<file path="src/rtl/regfile16_if.sv">
// Operand-fetch bus for regfile16: one write port, one paired read
// launch, and the registered X/Y operands with their VALID strobe.
interface regfile16_if #(
   parameter int WIDTH = 16,
   parameter int NREGS = 8
);
   localparam int AW = (NREGS > 1) ? $clog2(NREGS) : 1;

   logic             WE;
   logic [AW-1:0]    WADDR;
   logic [WIDTH-1:0] WDATA;
   logic             RE;
   logic [AW-1:0]    RADDR_X;
   logic [AW-1:0]    RADDR_Y;
   logic [WIDTH-1:0] X;
   logic [WIDTH-1:0] Y;
   logic             VALID;

   modport master (
      output WE, WADDR, WDATA, RE, RADDR_X, RADDR_Y,
      input  X, Y, VALID
   );

   modport slave (
      input  WE, WADDR, WDATA, RE, RADDR_X, RADDR_Y,
      output X, Y, VALID
   );
endinterface

</file>
<file path="src/rtl/regfile16.sv">
// Register file with hardwired-zero R0, one write port and two registered
// read ports that feed the bitwise logic units; same-edge writes bypass.
module regfile16 #(
   parameter int WIDTH = 16,
   parameter int NREGS = 8
) (
   input  logic       clk,
   input  logic       rst,
   regfile16_if.slave bus
);
   localparam int             AW      = (NREGS > 1) ? $clog2(NREGS) : 1;
   localparam logic [AW:0]    NREGS_W = (AW + 1)'(NREGS);

   logic [WIDTH-1:0] regs_r [NREGS];
   logic [WIDTH-1:0] x_r;
   logic [WIDTH-1:0] y_r;
   logic             valid_r;
   logic [WIDTH-1:0] x_next_s;
   logic [WIDTH-1:0] y_next_s;

   // R0 and addresses past the last register are not backed by storage.
   function automatic logic addr_live(input logic [AW-1:0] a);
      return (a != '0) && ({1'b0, a} < NREGS_W);
   endfunction

   // Operand selection: zero for dead addresses, write data on a same-edge hit.
   always_comb begin
      x_next_s = '0;
      y_next_s = '0;
      if (!addr_live(bus.RADDR_X)) begin
         x_next_s = '0;
      end else if (bus.WE && (bus.WADDR == bus.RADDR_X)) begin
         x_next_s = bus.WDATA;
      end else begin
         x_next_s = regs_r[bus.RADDR_X];
      end
      if (!addr_live(bus.RADDR_Y)) begin
         y_next_s = '0;
      end else if (bus.WE && (bus.WADDR == bus.RADDR_Y)) begin
         y_next_s = bus.WDATA;
      end else begin
         y_next_s = regs_r[bus.RADDR_Y];
      end
   end

   // Storage update and registered operand launch; reset overrides both.
   always_ff @(posedge clk) begin
      if (rst) begin
         for (int i = 0; i < NREGS; i++) begin
            regs_r[i] <= '0;
         end
         x_r     <= '0;
         y_r     <= '0;
         valid_r <= 1'b0;
      end else begin
         regs_r[0] <= '0;
         for (int i = 1; i < NREGS; i++) begin
            if (bus.WE && (bus.WADDR == AW'(i))) begin
               regs_r[i] <= bus.WDATA;
            end else begin
               regs_r[i] <= regs_r[i];
            end
         end
         valid_r <= bus.RE;
         if (bus.RE) begin
            x_r <= x_next_s;
            y_r <= y_next_s;
         end else begin
            x_r <= x_r;
            y_r <= y_r;
         end
      end
   end

   assign bus.X     = x_r;
   assign bus.Y     = y_r;
   assign bus.VALID = valid_r;
endmodule
</file>
<file path="src/flat_wrapper.sv">
// flat-port wrapper written by rule: the top's interface ports become plain ports
module regfile16_flat 
#(
   parameter int WIDTH = 16,
   parameter int NREGS = 8
)
  (clk, rst, bus_WE, bus_WADDR, bus_WDATA, bus_RE, bus_RADDR_X, bus_RADDR_Y, bus_X, bus_Y, bus_VALID);
  regfile16_if #(.WIDTH(WIDTH), .NREGS(NREGS)) bus_i ();
  input  logic clk;
  input  logic rst;
  input wire logic [$bits(bus_i.WE)-1:0] bus_WE;
  input wire logic [$bits(bus_i.WADDR)-1:0] bus_WADDR;
  input wire logic [$bits(bus_i.WDATA)-1:0] bus_WDATA;
  input wire logic [$bits(bus_i.RE)-1:0] bus_RE;
  input wire logic [$bits(bus_i.RADDR_X)-1:0] bus_RADDR_X;
  input wire logic [$bits(bus_i.RADDR_Y)-1:0] bus_RADDR_Y;
  output wire logic [$bits(bus_i.X)-1:0] bus_X;
  output wire logic [$bits(bus_i.Y)-1:0] bus_Y;
  output wire logic [$bits(bus_i.VALID)-1:0] bus_VALID;
  assign bus_i.WE = bus_WE;
  assign bus_i.WADDR = bus_WADDR;
  assign bus_i.WDATA = bus_WDATA;
  assign bus_i.RE = bus_RE;
  assign bus_i.RADDR_X = bus_RADDR_X;
  assign bus_i.RADDR_Y = bus_RADDR_Y;
  assign bus_X = bus_i.X;
  assign bus_Y = bus_i.Y;
  assign bus_VALID = bus_i.VALID;
  regfile16 #(.WIDTH(WIDTH), .NREGS(NREGS)) u_core (.clk(clk), .rst(rst), .bus(bus_i));
endmodule
</file>
<file path="config.mk">
export PLATFORM = asap7
export DESIGN_NAME = regfile16_flat
export DESIGN_NICKNAME = d
export VERILOG_FILES = /design/src/rtl/regfile16_if.sv /design/src/rtl/regfile16.sv /design/src/flat_wrapper.sv
export SDC_FILE = /design/constraint.sdc
export NUM_CORES = 1
export LEC_CHECK = 0
export ABC_AREA = 1
export ABC_CLOCK_PERIOD_IN_PS = 315
export BUFFER_PORTS_ARGS = -buffer_cell BUFx2_ASAP7_75t_R
export CORE_MARGIN = 0.75
export CORE_UTILIZATION = 50
export CORNER = TC
export DETAILED_ROUTE_END_ITERATION = 16
export GPL_ROUTABILITY_DRIVEN = 0
export MAX_ROUTING_LAYER = M5
export PLACE_DENSITY = 0.7
export REMOVE_ABC_BUFFERS = 1
export SYNTH_ARGS = -nofsm -noshare
export SYNTH_HDL_FRONTEND = slang
export SYNTH_SLANG_ARGS = --single-unit
</file>
<file path="constraint.sdc">
# times in ps, capacitances in fF
create_clock -name clk -period 315 [get_ports clk]
set_clock_uncertainty 15 [all_clocks]
set_input_delay 15.75 -clock clk [delete_from_list [all_inputs] [get_ports clk]]
set_output_delay 15.75 -clock clk [all_outputs]
set_load 5 [all_outputs]
</file>
==> metrics, run 1 <==
largest net degree at the start of global routing 50; vias in the first global route roughly 8.7k; grt ovf 0; DR pass1 iterations 4; Reg2Reg Depth 7; WL/cell around 2.4 µm; relative slew slack roughly 53%; Syn-to-layout area delta 15.3%; port buffer count a little over 60; FP Rows just under 60; routed wl M3 about 1.6 mm; die extent in x about 18 µm; crit start category flop; CTS tree done; Power, Total approximately 1.5 mW; final layout net count roughly 1.2k; wl on M2 1.22 mm; min Tclk post-route about 220 ps; number of H-tree levels 4; Starting DRT DRC Count between 100 and 150; core box area 255 µm²; clock latency on the worst-skew pair 86 ps; Tightest Pin Transition about 150 ps; CP max FO 2; hold_buf cts 77; Required @ worst endpoint 284 ps; Hold Crit Class input pin to flop; Synth async-reset ratio 0%; starting density of the core just over 50%; maxcap violations 0; Max IR drop VDD 4530 µV; # diodes 0; DR WL M4 between 300 and 400 µm; slowest library cell on the worst path DFFHQNx1; PwrDens between 9000 and 10000 nW/µm²; post-route setup slack between 90 and 100 ps; pre-CTS setup slack 27.5 ps; synthesized area per cell roughly 0.12 µm²; Post-CTS Setup Bufs 0; RSZ-0062 raised after global routing false; Worst setup EP type output pin; WS Path Type flop to output pin; register area share after synthesis between 30% and 40%; Root Buffer BUFx4; Synth Cell Area roughly 130 µm²; DP HPWL approximately 2.1 mm; Die ar. a little over 300 µm²; f_max between 4000 and 5000 MHz; routed via count slightly below 10k; Leak Pwr 125 nW; Routed Antenna Nets 0; CTS Buf Count 17; final count of hold timing violations 0; Global Route Usage Sum 16.8%; Post-CTS Resized 0; worst-path cell chain INVx1, BUFx2; most frequent cells in the layout 158 x INVx1, 149 x NAND2x1, 145 x DFFHQNx1; Synth cell types 27; Synth Warn # 1; Routed Wire Length approximately 3.2 mm; Hold Path Stages 5; Final period util between 60% and 70%; commonest non-fill, non-tap cell in the layout INVx1; Via density 7.40; Post-Syn Instances 1069; global-route wire length before repair 4.81 mm; Worst path top cell family by delay buffers and inverters; arrival time worst endpoint roughly 190 ps; share of post-route cells with drive strength above 1 21.4%; die height approximately 18 µm; DRC Markers 0; outcome completed; final core occ slightly below 60%; # setup viols final 0; # IOs 62; Yosys reg bits approximately 150; cell depth of the worst setup path 2; Sink Count approximately 150; worst path buffer plus inverter count 2; Top FF cell, synth DFFHQNx1; final slew viol count 0; CTS Buffer Depth 2; CTS clk-pin slew, worst paths about 17 ps; crit-path max cell delay around 50 ps
==> routing by layer <==
metal	share of wire (%)	vias up	GRT usage, %
M6	0	0	-
M2	38	5349	31.2
M3	49	641	26.7
M5	1.5	0	2.04
M1	-	3761	-
M4	11	63	2.66
M7	0	-	-
==> worst paths after layout <==
path,from,end,slack [ps]
hold / removal,bus_WDATA[0],u_core.regs_r[5][0]$_SDFFCE_PN0P_,2
setup / recovery,u_core.bus.X[9]$_SDFFE_PP0P_,bus_X[9],97
setup reg to reg,u_core.regs_r[2][6]$_SDFFCE_PN0P_,u_core.bus.X[6]$_SDFFE_PP0P_,114
hold reg to reg,u_core.regs_r[7][0]$_DFFE_PP_,u_core.regs_r[7][0]$_DFFE_PP_,39
==> power breakdown <==
part           switching (mW)  leakage (nW)  internal (mW)
Sequential             0.0121          32.1          0.572
Combinational           0.167          83.8         0.0897
Clock                   0.270          9.02          0.344
Total                   0.449           125           1.01
==> cell families after synthesis <==
family / count (synthesis) / synth area share (%)
buffers and inverters: 239 / 10.2
xor gates and xnor gates: 4 / 0.511
AOI/OAI and AO/OA: 377 / 34.0
DFF: 145 / 32.9
and+or+nand+nor: 304 / 22.3
==> worst min-delay path, stage by stage <==
cell    delay (ps)
BUFx2           15
BUFx2           17
BUFx2           17
BUFx2           26
AO22x1          25
==> per-stage QoR <==
stage | std cells | hold slack (ps) | TNS [ps] | cell area [µm²]
after global placement | 1217 | 37.8 | 0 | 135
final | 1327 | 2.08 | 0 | 148
after CTS | 1326 | 0.448 | 0 | 148
after detailed placement | 1217 | 36.8 | 0 | 135
after global routing | 1327 | 0.468 | 0 | 148
after floorplan | 994 | -4.54 | -1513 | 123
==> cell usage after synthesis (2+ instances only) <==
| library cell | n | area share, % |
|---|---|---|
| INVx1 | 159 | 5.4 |
| NAND2x1 | 149 | 10 |
| DFFHQNx1 | 145 | 33 |
| AOI21x1 | 120 | 11 |
| OAI21x1 | 86 | 7.8 |
| AO22x1 | 80 | 8.2 |
| AO21x1 | 72 | 4.9 |
| NOR2x1 | 67 | 4.6 |
| BUFx2 | 66 | 3.7 |
| AND3x1 | 23 | 1.6 |
| AND2x2 | 19 | 1.3 |
| NAND3x1 | 15 | 1.9 |
| OR3x1 | 14 | 0.95 |
| AOI211x1 | 9 | 1.2 |
| NOR3x1 | 6 | 0.75 |
| AOI22x1 | 5 | 0.57 |
| BUFx3 | 5 | 0.34 |
| INVx2 | 5 | 0.23 |
| NAND2x2 | 5 | 0.57 |
| NOR2x2 | 5 | 0.57 |
| OA21x2 | 5 | 0.40 |
| XOR2x2 | 3 | 0.37 |
| BUFx6f | 2 | 0.23 |
==> sequential cells by signal, summed over array words and instances (netlist names) <==
register / cells
u_core.bus.Y: 16
u_core.regs_r: 112
u_core.bus.X: 16
u_core.bus.VALID: 1
==> layout make-up <==
type                       count  area (µm²)
tap                          118        3.44
sequential                   145        42.3
fill                        1387         107
clock buffer                  20        4.68
inverter                     164        7.26
multi-input combinational    685        73.0
clock inverter                12        2.87
timing repair buffer         183        14.6
Note: power is estimated with default switching activity, not from simulation.
==> run 2, diff against run 1 <==
--- a/config.mk
+++ b/config.mk
@@ -5,8 +5,8 @@
 export SDC_FILE = /design/constraint.sdc
 export NUM_CORES = 1
 export LEC_CHECK = 0
-export ABC_AREA = 1
-export ABC_CLOCK_PERIOD_IN_PS = 315
+export ABC_AREA = 0
+export ABC_CLOCK_PERIOD_IN_PS = 200
 export BUFFER_PORTS_ARGS = -buffer_cell BUFx2_ASAP7_75t_R
 export CORE_MARGIN = 0.75
 export CORE_UTILIZATION = 50
@@ -14,7 +14,7 @@
 export DETAILED_ROUTE_END_ITERATION = 16
 export GPL_ROUTABILITY_DRIVEN = 0
 export MAX_ROUTING_LAYER = M5
-export PLACE_DENSITY = 0.7
+export PLACE_DENSITY = 0.73
 export REMOVE_ABC_BUFFERS = 1
 export SYNTH_ARGS = -nofsm -noshare
 export SYNTH_HDL_FRONTEND = slang
==> constraint.sdc (replaced) <==
# times in ps, capacitances in fF
create_clock -name clk -period 200 [get_ports clk]
set_clock_uncertainty 15 [all_clocks]
set_input_delay 10 -clock clk [delete_from_list [all_inputs] [get_ports clk]]
set_output_delay 10 -clock clk [all_outputs]
set_load 5 [all_outputs]
==> run 2 against run 1 <==
Net effect:
- the run now ends with negative setup slack unresolved
- register-to-register slack worse by 130 ps
- flip-flop and latch count unchanged
- synthesized cell count down 12%
- first-iteration DRC count rose to 2.8 times the previous value
- clock power up 43%
- die area down 7.8%
- cell count up 0.23%
- hold slack better by 3.4 ps
- combinational power up 79%
- worst setup slack worse by 110 ps
- critical path type is now flop to flop
- critical endpoint is now u_core.bus.X[12]$_SDFFE_PP0P_
- largest cell class unchanged
- largest power group is now sequential cells
==> metrics, run 2 <==
outcome finished, violations left; violated checks negative setup slack; hold slack about 5.5 ps; min Tclk post-route 218 ps; DRC Markers 0; Top reg by flops u_core.regs_r; f_max around 4600 MHz; crit start category flop; # IOs a little over 60; Via density between 7 and 8; Hold Crit Class input pin to flop; Global Route Usage Sum between 10% and 20%; Synth async-reset ratio 0%; design area between 100 and 150 µm²; Worst R2R End u_core.bus.X[12]$_SDFFE_PP0P_; share of post-route cells with drive strength above 1 between 50% and 60%; vias in the first global route 8891; CTS Buf Count 17; final layout net count about 1.2k; Yosys top cell by area DFFHQNx1; Placed Area 135 µm²; Worst Setup SP u_core.regs_r[1][12]$_SDFFCE_PN0P_; routed via count just under 10k; register area share after synthesis a little over a third; Largest register FFs 112; Reg2Reg Depth 5; relative slew slack about two thirds; post-route setup slack -17.5 ps; WS Path Type flop to flop; Reg2Reg Launch Point u_core.regs_r[1][12]$_SDFFCE_PN0P_; Synth Warn # 1; CTS tree done; Post-Syn Instances 945; Syn-to-layout area delta 27.3%; fill count roughly 1.2k; Max IR drop VDD 6350 µV; CP max FO 3; arrival time worst endpoint between 200 and 300 ps; final count of hold timing violations 0; die height 16.8 µm; port buffer count 61; FP Rows 56; Final period util 109%; DP HPWL roughly 2.0 mm; DR pass1 iterations 4; largest net degree at the start of global routing 42; Synth cell types 27; Routed Antenna Nets 0; Tightest Pin Transition between 100 and 150 ps; Leak Pwr ~160 nW; CTS clk-pin slew, worst paths 15 ps; die extent in x around 17 µm; Top FF cell, synth DFFHQNx1; synthesized area per cell about 0.12 µm²; commonest non-fill, non-tap cell in the layout BUFx3; grt ovf 0; worst-path cell chain NOR2x1, AO21x1, AO221x1, OA211x2, AO221x1; # diodes 0; crit-path max cell delay 65 ps; most frequent cells in the layout 163 x BUFx3, 145 x DFFHQNx1, 120 x OA21x2; Die ar. 283 µm²; final slew viol count 0; PwrDens 15200 nW/µm²; worst setup path endpoint u_core.bus.X[12]$_SDFFE_PP0P_; starting density of the core 50.9%; Synth top area share 36.0%; Most common cell on crit path AO221x1; # setup viols final 31; Worst setup EP type flop; dominant cells by area after synthesis DFFHQNx1 36%, OA21x2 10%, OAI21x1 9.4%; CTS Buffer Depth 2; maxcap violations 0; Sink Count ~150; R2R setup slack -18 ps; core box area 231 µm²; Required @ worst endpoint approximately 260 ps; WL/cell 2.16 µm; Root Buffer BUFx4; Starting DRT DRC Count ~320; global-route wire length before repair between 4 and 5 mm; Synth Cell Area 118 µm²; most numerous cell in the Yosys netlist DFFHQNx1; clock latency on the worst-skew pair ~85 ps; Yosys reg bits between 100 and 150; slowest library cell on the worst path DFFHQNx1; Routed Wire Length between 2 and 3 mm; final setup TNS -192 ps; RSZ-0062 raised after global routing true; number of H-tree levels 4; Commonest cells post-synth 145 x DFFHQNx1, 120 x OA21x2, 103 x INVx1, 95 x OAI21x1, 87 x NAND2x1
-- run 2: cell types whose count changed in the layout (fill, tap and decap cells not counted), moves of 62 or more --
cell,before,now
BUFx3,35,163
AOI21x1,120,0
OA21x2,5,120
AO22x1,80,0
INVx1,158,95
NAND2x1,149,87
-- run 2: repair_timing --
| item | in CTS | in global routing |
|---|---|---|
| hold buffers | 91 | 0 |
| cloned | 0 | 0 |
| resized for setup | 46 | 11 |
| pin swaps | 20 | 10 |
| hold endpoints to repair | 145 | 0 |
| setup buffers | 9 | 7 |
| setup endpoints to repair | 60 | 64 |
-- run 2: kinds of logic after synthesis --
logic type / after synthesis / share of synthesized area (%)
buffers and inverters: 189 / 9.36
and+or+nand+nor: 183 / 13.9
DFF: 145 / 36.0
xor gates and xnor gates: 6 / 0.818
AOI/OAI and AO/OA: 422 / 39.9
-- run 2: routing by layer --
metal  wire length (µm)  vias to the layer above  global-route usage, %
M7                    0                        -                      -
M6                    0                        0                      -
M5                   74                        0                   2.94
M4                  295                       85                   2.63
M3                 1490                      576                   27.3
M2                 1010                     5345                   27.7
M1                    -                     3818                      -
-- run 2: worst max-delay path: cells and delay by family, from the launching register on --
family / cells / cell delay [ps]
AO/OA/AOI/OAI: 4 / 116
AND/OR/NAND/NOR: 1 / 15
flip-flops: 1 / 65
-- run 2: metrics by stage --
stage / instances / setup slack, ps / total power [mW] / utilization, %
floorplan: 859 / -65.5 / 1.20 / -
global placement: 1191 / -37.7 / 1.38 / 58.4
detailed placement: 1191 / -41.2 / 1.38 / 58.4
CTS: 1323 / -14.6 / 2.27 / 64.4
global route: 1330 / -20.1 / 2.33 / 64.8
finish: 1330 / -17.5 / 2.28 / 64.8
-- run 2: layout make-up --
class,instances,area [µm²],share of cell area (%)
multi-input combinational,611,64.3,43.0
inverter,103,4.62,3.09
clock inverter,5,0.394,0.263
sequential,145,42.3,28.3
tap,112,3.27,2.18
timing repair buffer,327,29.7,19.8
clock buffer,27,5.12,3.42
-- run 2: worst min path at each step --
| stage | cells after the start | slack, ps | start | to |
|---|---|---|---|---|
| after floorplan | 1 | 2 | bus_RE | u_core.bus.VALID$_SDFF_PP0_ |
| after global placement | 2 | 29 | bus_RE | u_core.bus.VALID$_SDFF_PP0_ |
| after detailed placement | 2 | 29 | bus_RE | u_core.bus.VALID$_SDFF_PP0_ |
| after CTS | 5 | 0.5 | bus_WDATA[12] | u_core.regs_r[5][12]$_SDFFCE_PN0P_ |
| after global routing | 5 | 1 | bus_WDATA[12] | u_core.regs_r[5][12]$_SDFFCE_PN0P_ |
| final | 5 | 5 | bus_WDATA[12] | u_core.regs_r[1][12]$_SDFFCE_PN0P_ |
-- run 2: where the power goes --
part | switching [mW] | internal, mW | leakage [nW]
combinational | 0.221 | 0.239 | 117
sequential | 0.0257 | 0.916 | 32.2
clock | 0.348 | 0.529 | 7.96
==> run 3, diff against run 2 <==
--- a/config.mk
+++ b/config.mk
@@ -14,7 +14,8 @@
 export DETAILED_ROUTE_END_ITERATION = 16
 export GPL_ROUTABILITY_DRIVEN = 0
 export MAX_ROUTING_LAYER = M5
-export PLACE_DENSITY = 0.73
+export PLACE_DENSITY = 0.78
+export RECOVER_POWER = 50
 export REMOVE_ABC_BUFFERS = 1
 export SYNTH_ARGS = -nofsm -noshare
 export SYNTH_HDL_FRONTEND = slang
==> run 3 against run 2 <==
Net effect:
- clock power increased by 16%
- the run still ends with negative setup slack unresolved
- critical path type unchanged
- sequential share of layout area up 0.15 points
- clock-buffer cell count shrank 4
- final area shrank 0.54%
==> metrics, run 3 (synthesis results as in run 2) <==
outcome finished, violations left; violated checks negative setup slack; global-route wire length before repair 4.51 mm; f_max roughly 4600 MHz; CTS clk-pin slew, worst paths around 16 ps; share of post-route cells with drive strength above 1 about 49%; arrival time worst endpoint roughly 280 ps; Via density between 7 and 8; crit start category flop; FP Rows between 50 and 60; clock latency on the worst-skew pair between 80 and 90 ps; Most common cell on crit path AO221x1; Placed Area 133 µm²; final layout net count 1218; pre-CTS setup slack -35.6 ps; core box area between 200 and 250 µm²; maxcap violations 0; number of H-tree levels 4; CP max FO 2; design area between 100 and 150 µm²; RSZ-0062 raised after global routing true; Starting DRT DRC Count around 250; die extent in x 16.8 µm; routed via count 9817; worst hold start bus_WDATA[12]; hold slack around 3.1 ps; DP HPWL slightly below 2 mm; WS Path Type flop to flop; PwrDens about 16000 nW/µm²; Worst Setup SP u_core.regs_r[1][12]$_SDFFCE_PN0P_; placed cell count about 1.2k; slowest library cell on the worst path DFFHQNx1; min Tclk post-route 217 ps; grt ovf 0; vias in the first global route just under 9k; non-filler instance count after layout 1314; Syn-to-layout area delta 26.6%; most frequent cells in the layout 147 x BUFx3, 145 x DFFHQNx1, 133 x BUFx2; crit-path max cell delay 57 ps; WL/cell 2.21 µm; Leak Pwr ~150 nW; Sink Count between 100 and 150; Final period util 108%; relative slew slack between 60% and 70%; worst path buffer plus inverter count 0; # setup viols final 39; CTS tree done; Tightest Pin Transition just over 100 ps; DR pass1 iterations 4; Hold Crit Class input pin to flop; post-route setup slack -16.7 ps; final slew viol count 0; Required @ worst endpoint approximately 260 ps; # diodes 0; final count of hold timing violations 0; worst-path cell chain NOR2x1, AO21x1, AO221x1, OA211x2, AO221x1; # IOs 62; die height between 15 and 20 µm; Reg2Reg Launch Point u_core.regs_r[1][12]$_SDFFCE_PN0P_; Global Route Usage Sum between 10% and 20%; CTS Buffer Depth 2; Power, Total roughly 2.4 mW; commonest non-fill, non-tap cell in the layout BUFx3; Die ar. around 280 µm²; Routed Wire Length a little under 3 mm; Max IR drop VDD around 7600 µV; Top reg by flops u_core.regs_r; Root Buffer BUFx4; Worst setup EP type flop; Worst path top cell family by delay compound AO/OA/AOI/OAI gates; Largest register FFs roughly 110; DRC Markers 0; CTS Buf Count 17; starting density of the core 50.9%; largest net degree at the start of global routing 49; port buffer count 61; Routed Antenna Nets 0
## run 3: cell types whose count changed in the layout (fill, tap and decap cells not counted), sizes merged
cell     before  now
INV         108  109
CKINVDC       0    3
BUF         354  334
## run 3: repair_timing
action,4_1_cts,5_1_grt
gates cloned,0,0
pin swaps,19,6
setup buffers,12,9
hold buffers,85,0
resized for setup,44,11
endpoints found under the setup margin,60,64
endpoints found under the hold margin,145,0
## run 3: metrics by stage
step,setup TNS (ps),utilization [%]
floorplan,-5166,-
global placement,-2455,57.8
detailed placement,-2674,57.8
CTS,-203,64.3
global route,-557,64.4
finish,-219,64.4
## run 3: final cells by class
class	count	area, µm²
sequential	145	42.3
timing repair buffer	311	27.2
tap	112	3.27
inverter	103	4.62
clock buffer	23	5.76
multi-input combinational	611	64.3
clock inverter	9	1.46
fill	1186	82.2
## run 3: worst paths after layout
path                            cells after the start  slack, ps                                 end
worst max-delay path                                5        -17       u_core.bus.X[12]$_SDFFE_PP0P_
worst min-delay path                                5          3  u_core.regs_r[1][12]$_SDFFCE_PN0P_
worst max register to register                      5        -17       u_core.bus.X[12]$_SDFFE_PP0P_
worst min register to register                      2         49        u_core.bus.Y[3]$_SDFFE_PP0P_
## run 3: tightest hold or removal path: cells and delay by family
| family | cells | cell delay (ps) |
|---|---|---|
| buf+inv | 4 | 77 |
| compound gates | 1 | 28 |
## run 3: power by group
group          switching (mW)  internal (mW)
sequential             0.0257          0.914
clock                   0.381          0.643
combinational           0.221          0.229
## run 3: routing by layer
metal	global-route usage, %	wire, µm	part of all wire [%]	vias to the layer above
M3	26.8	1460	50	638
M4	2.15	317	11	75
M6	-	0	0	0
M1	-	-	-	3786
M2	29.3	1060	37	5318
M7	-	0	0	-
M5	2.50	65	2.2	0
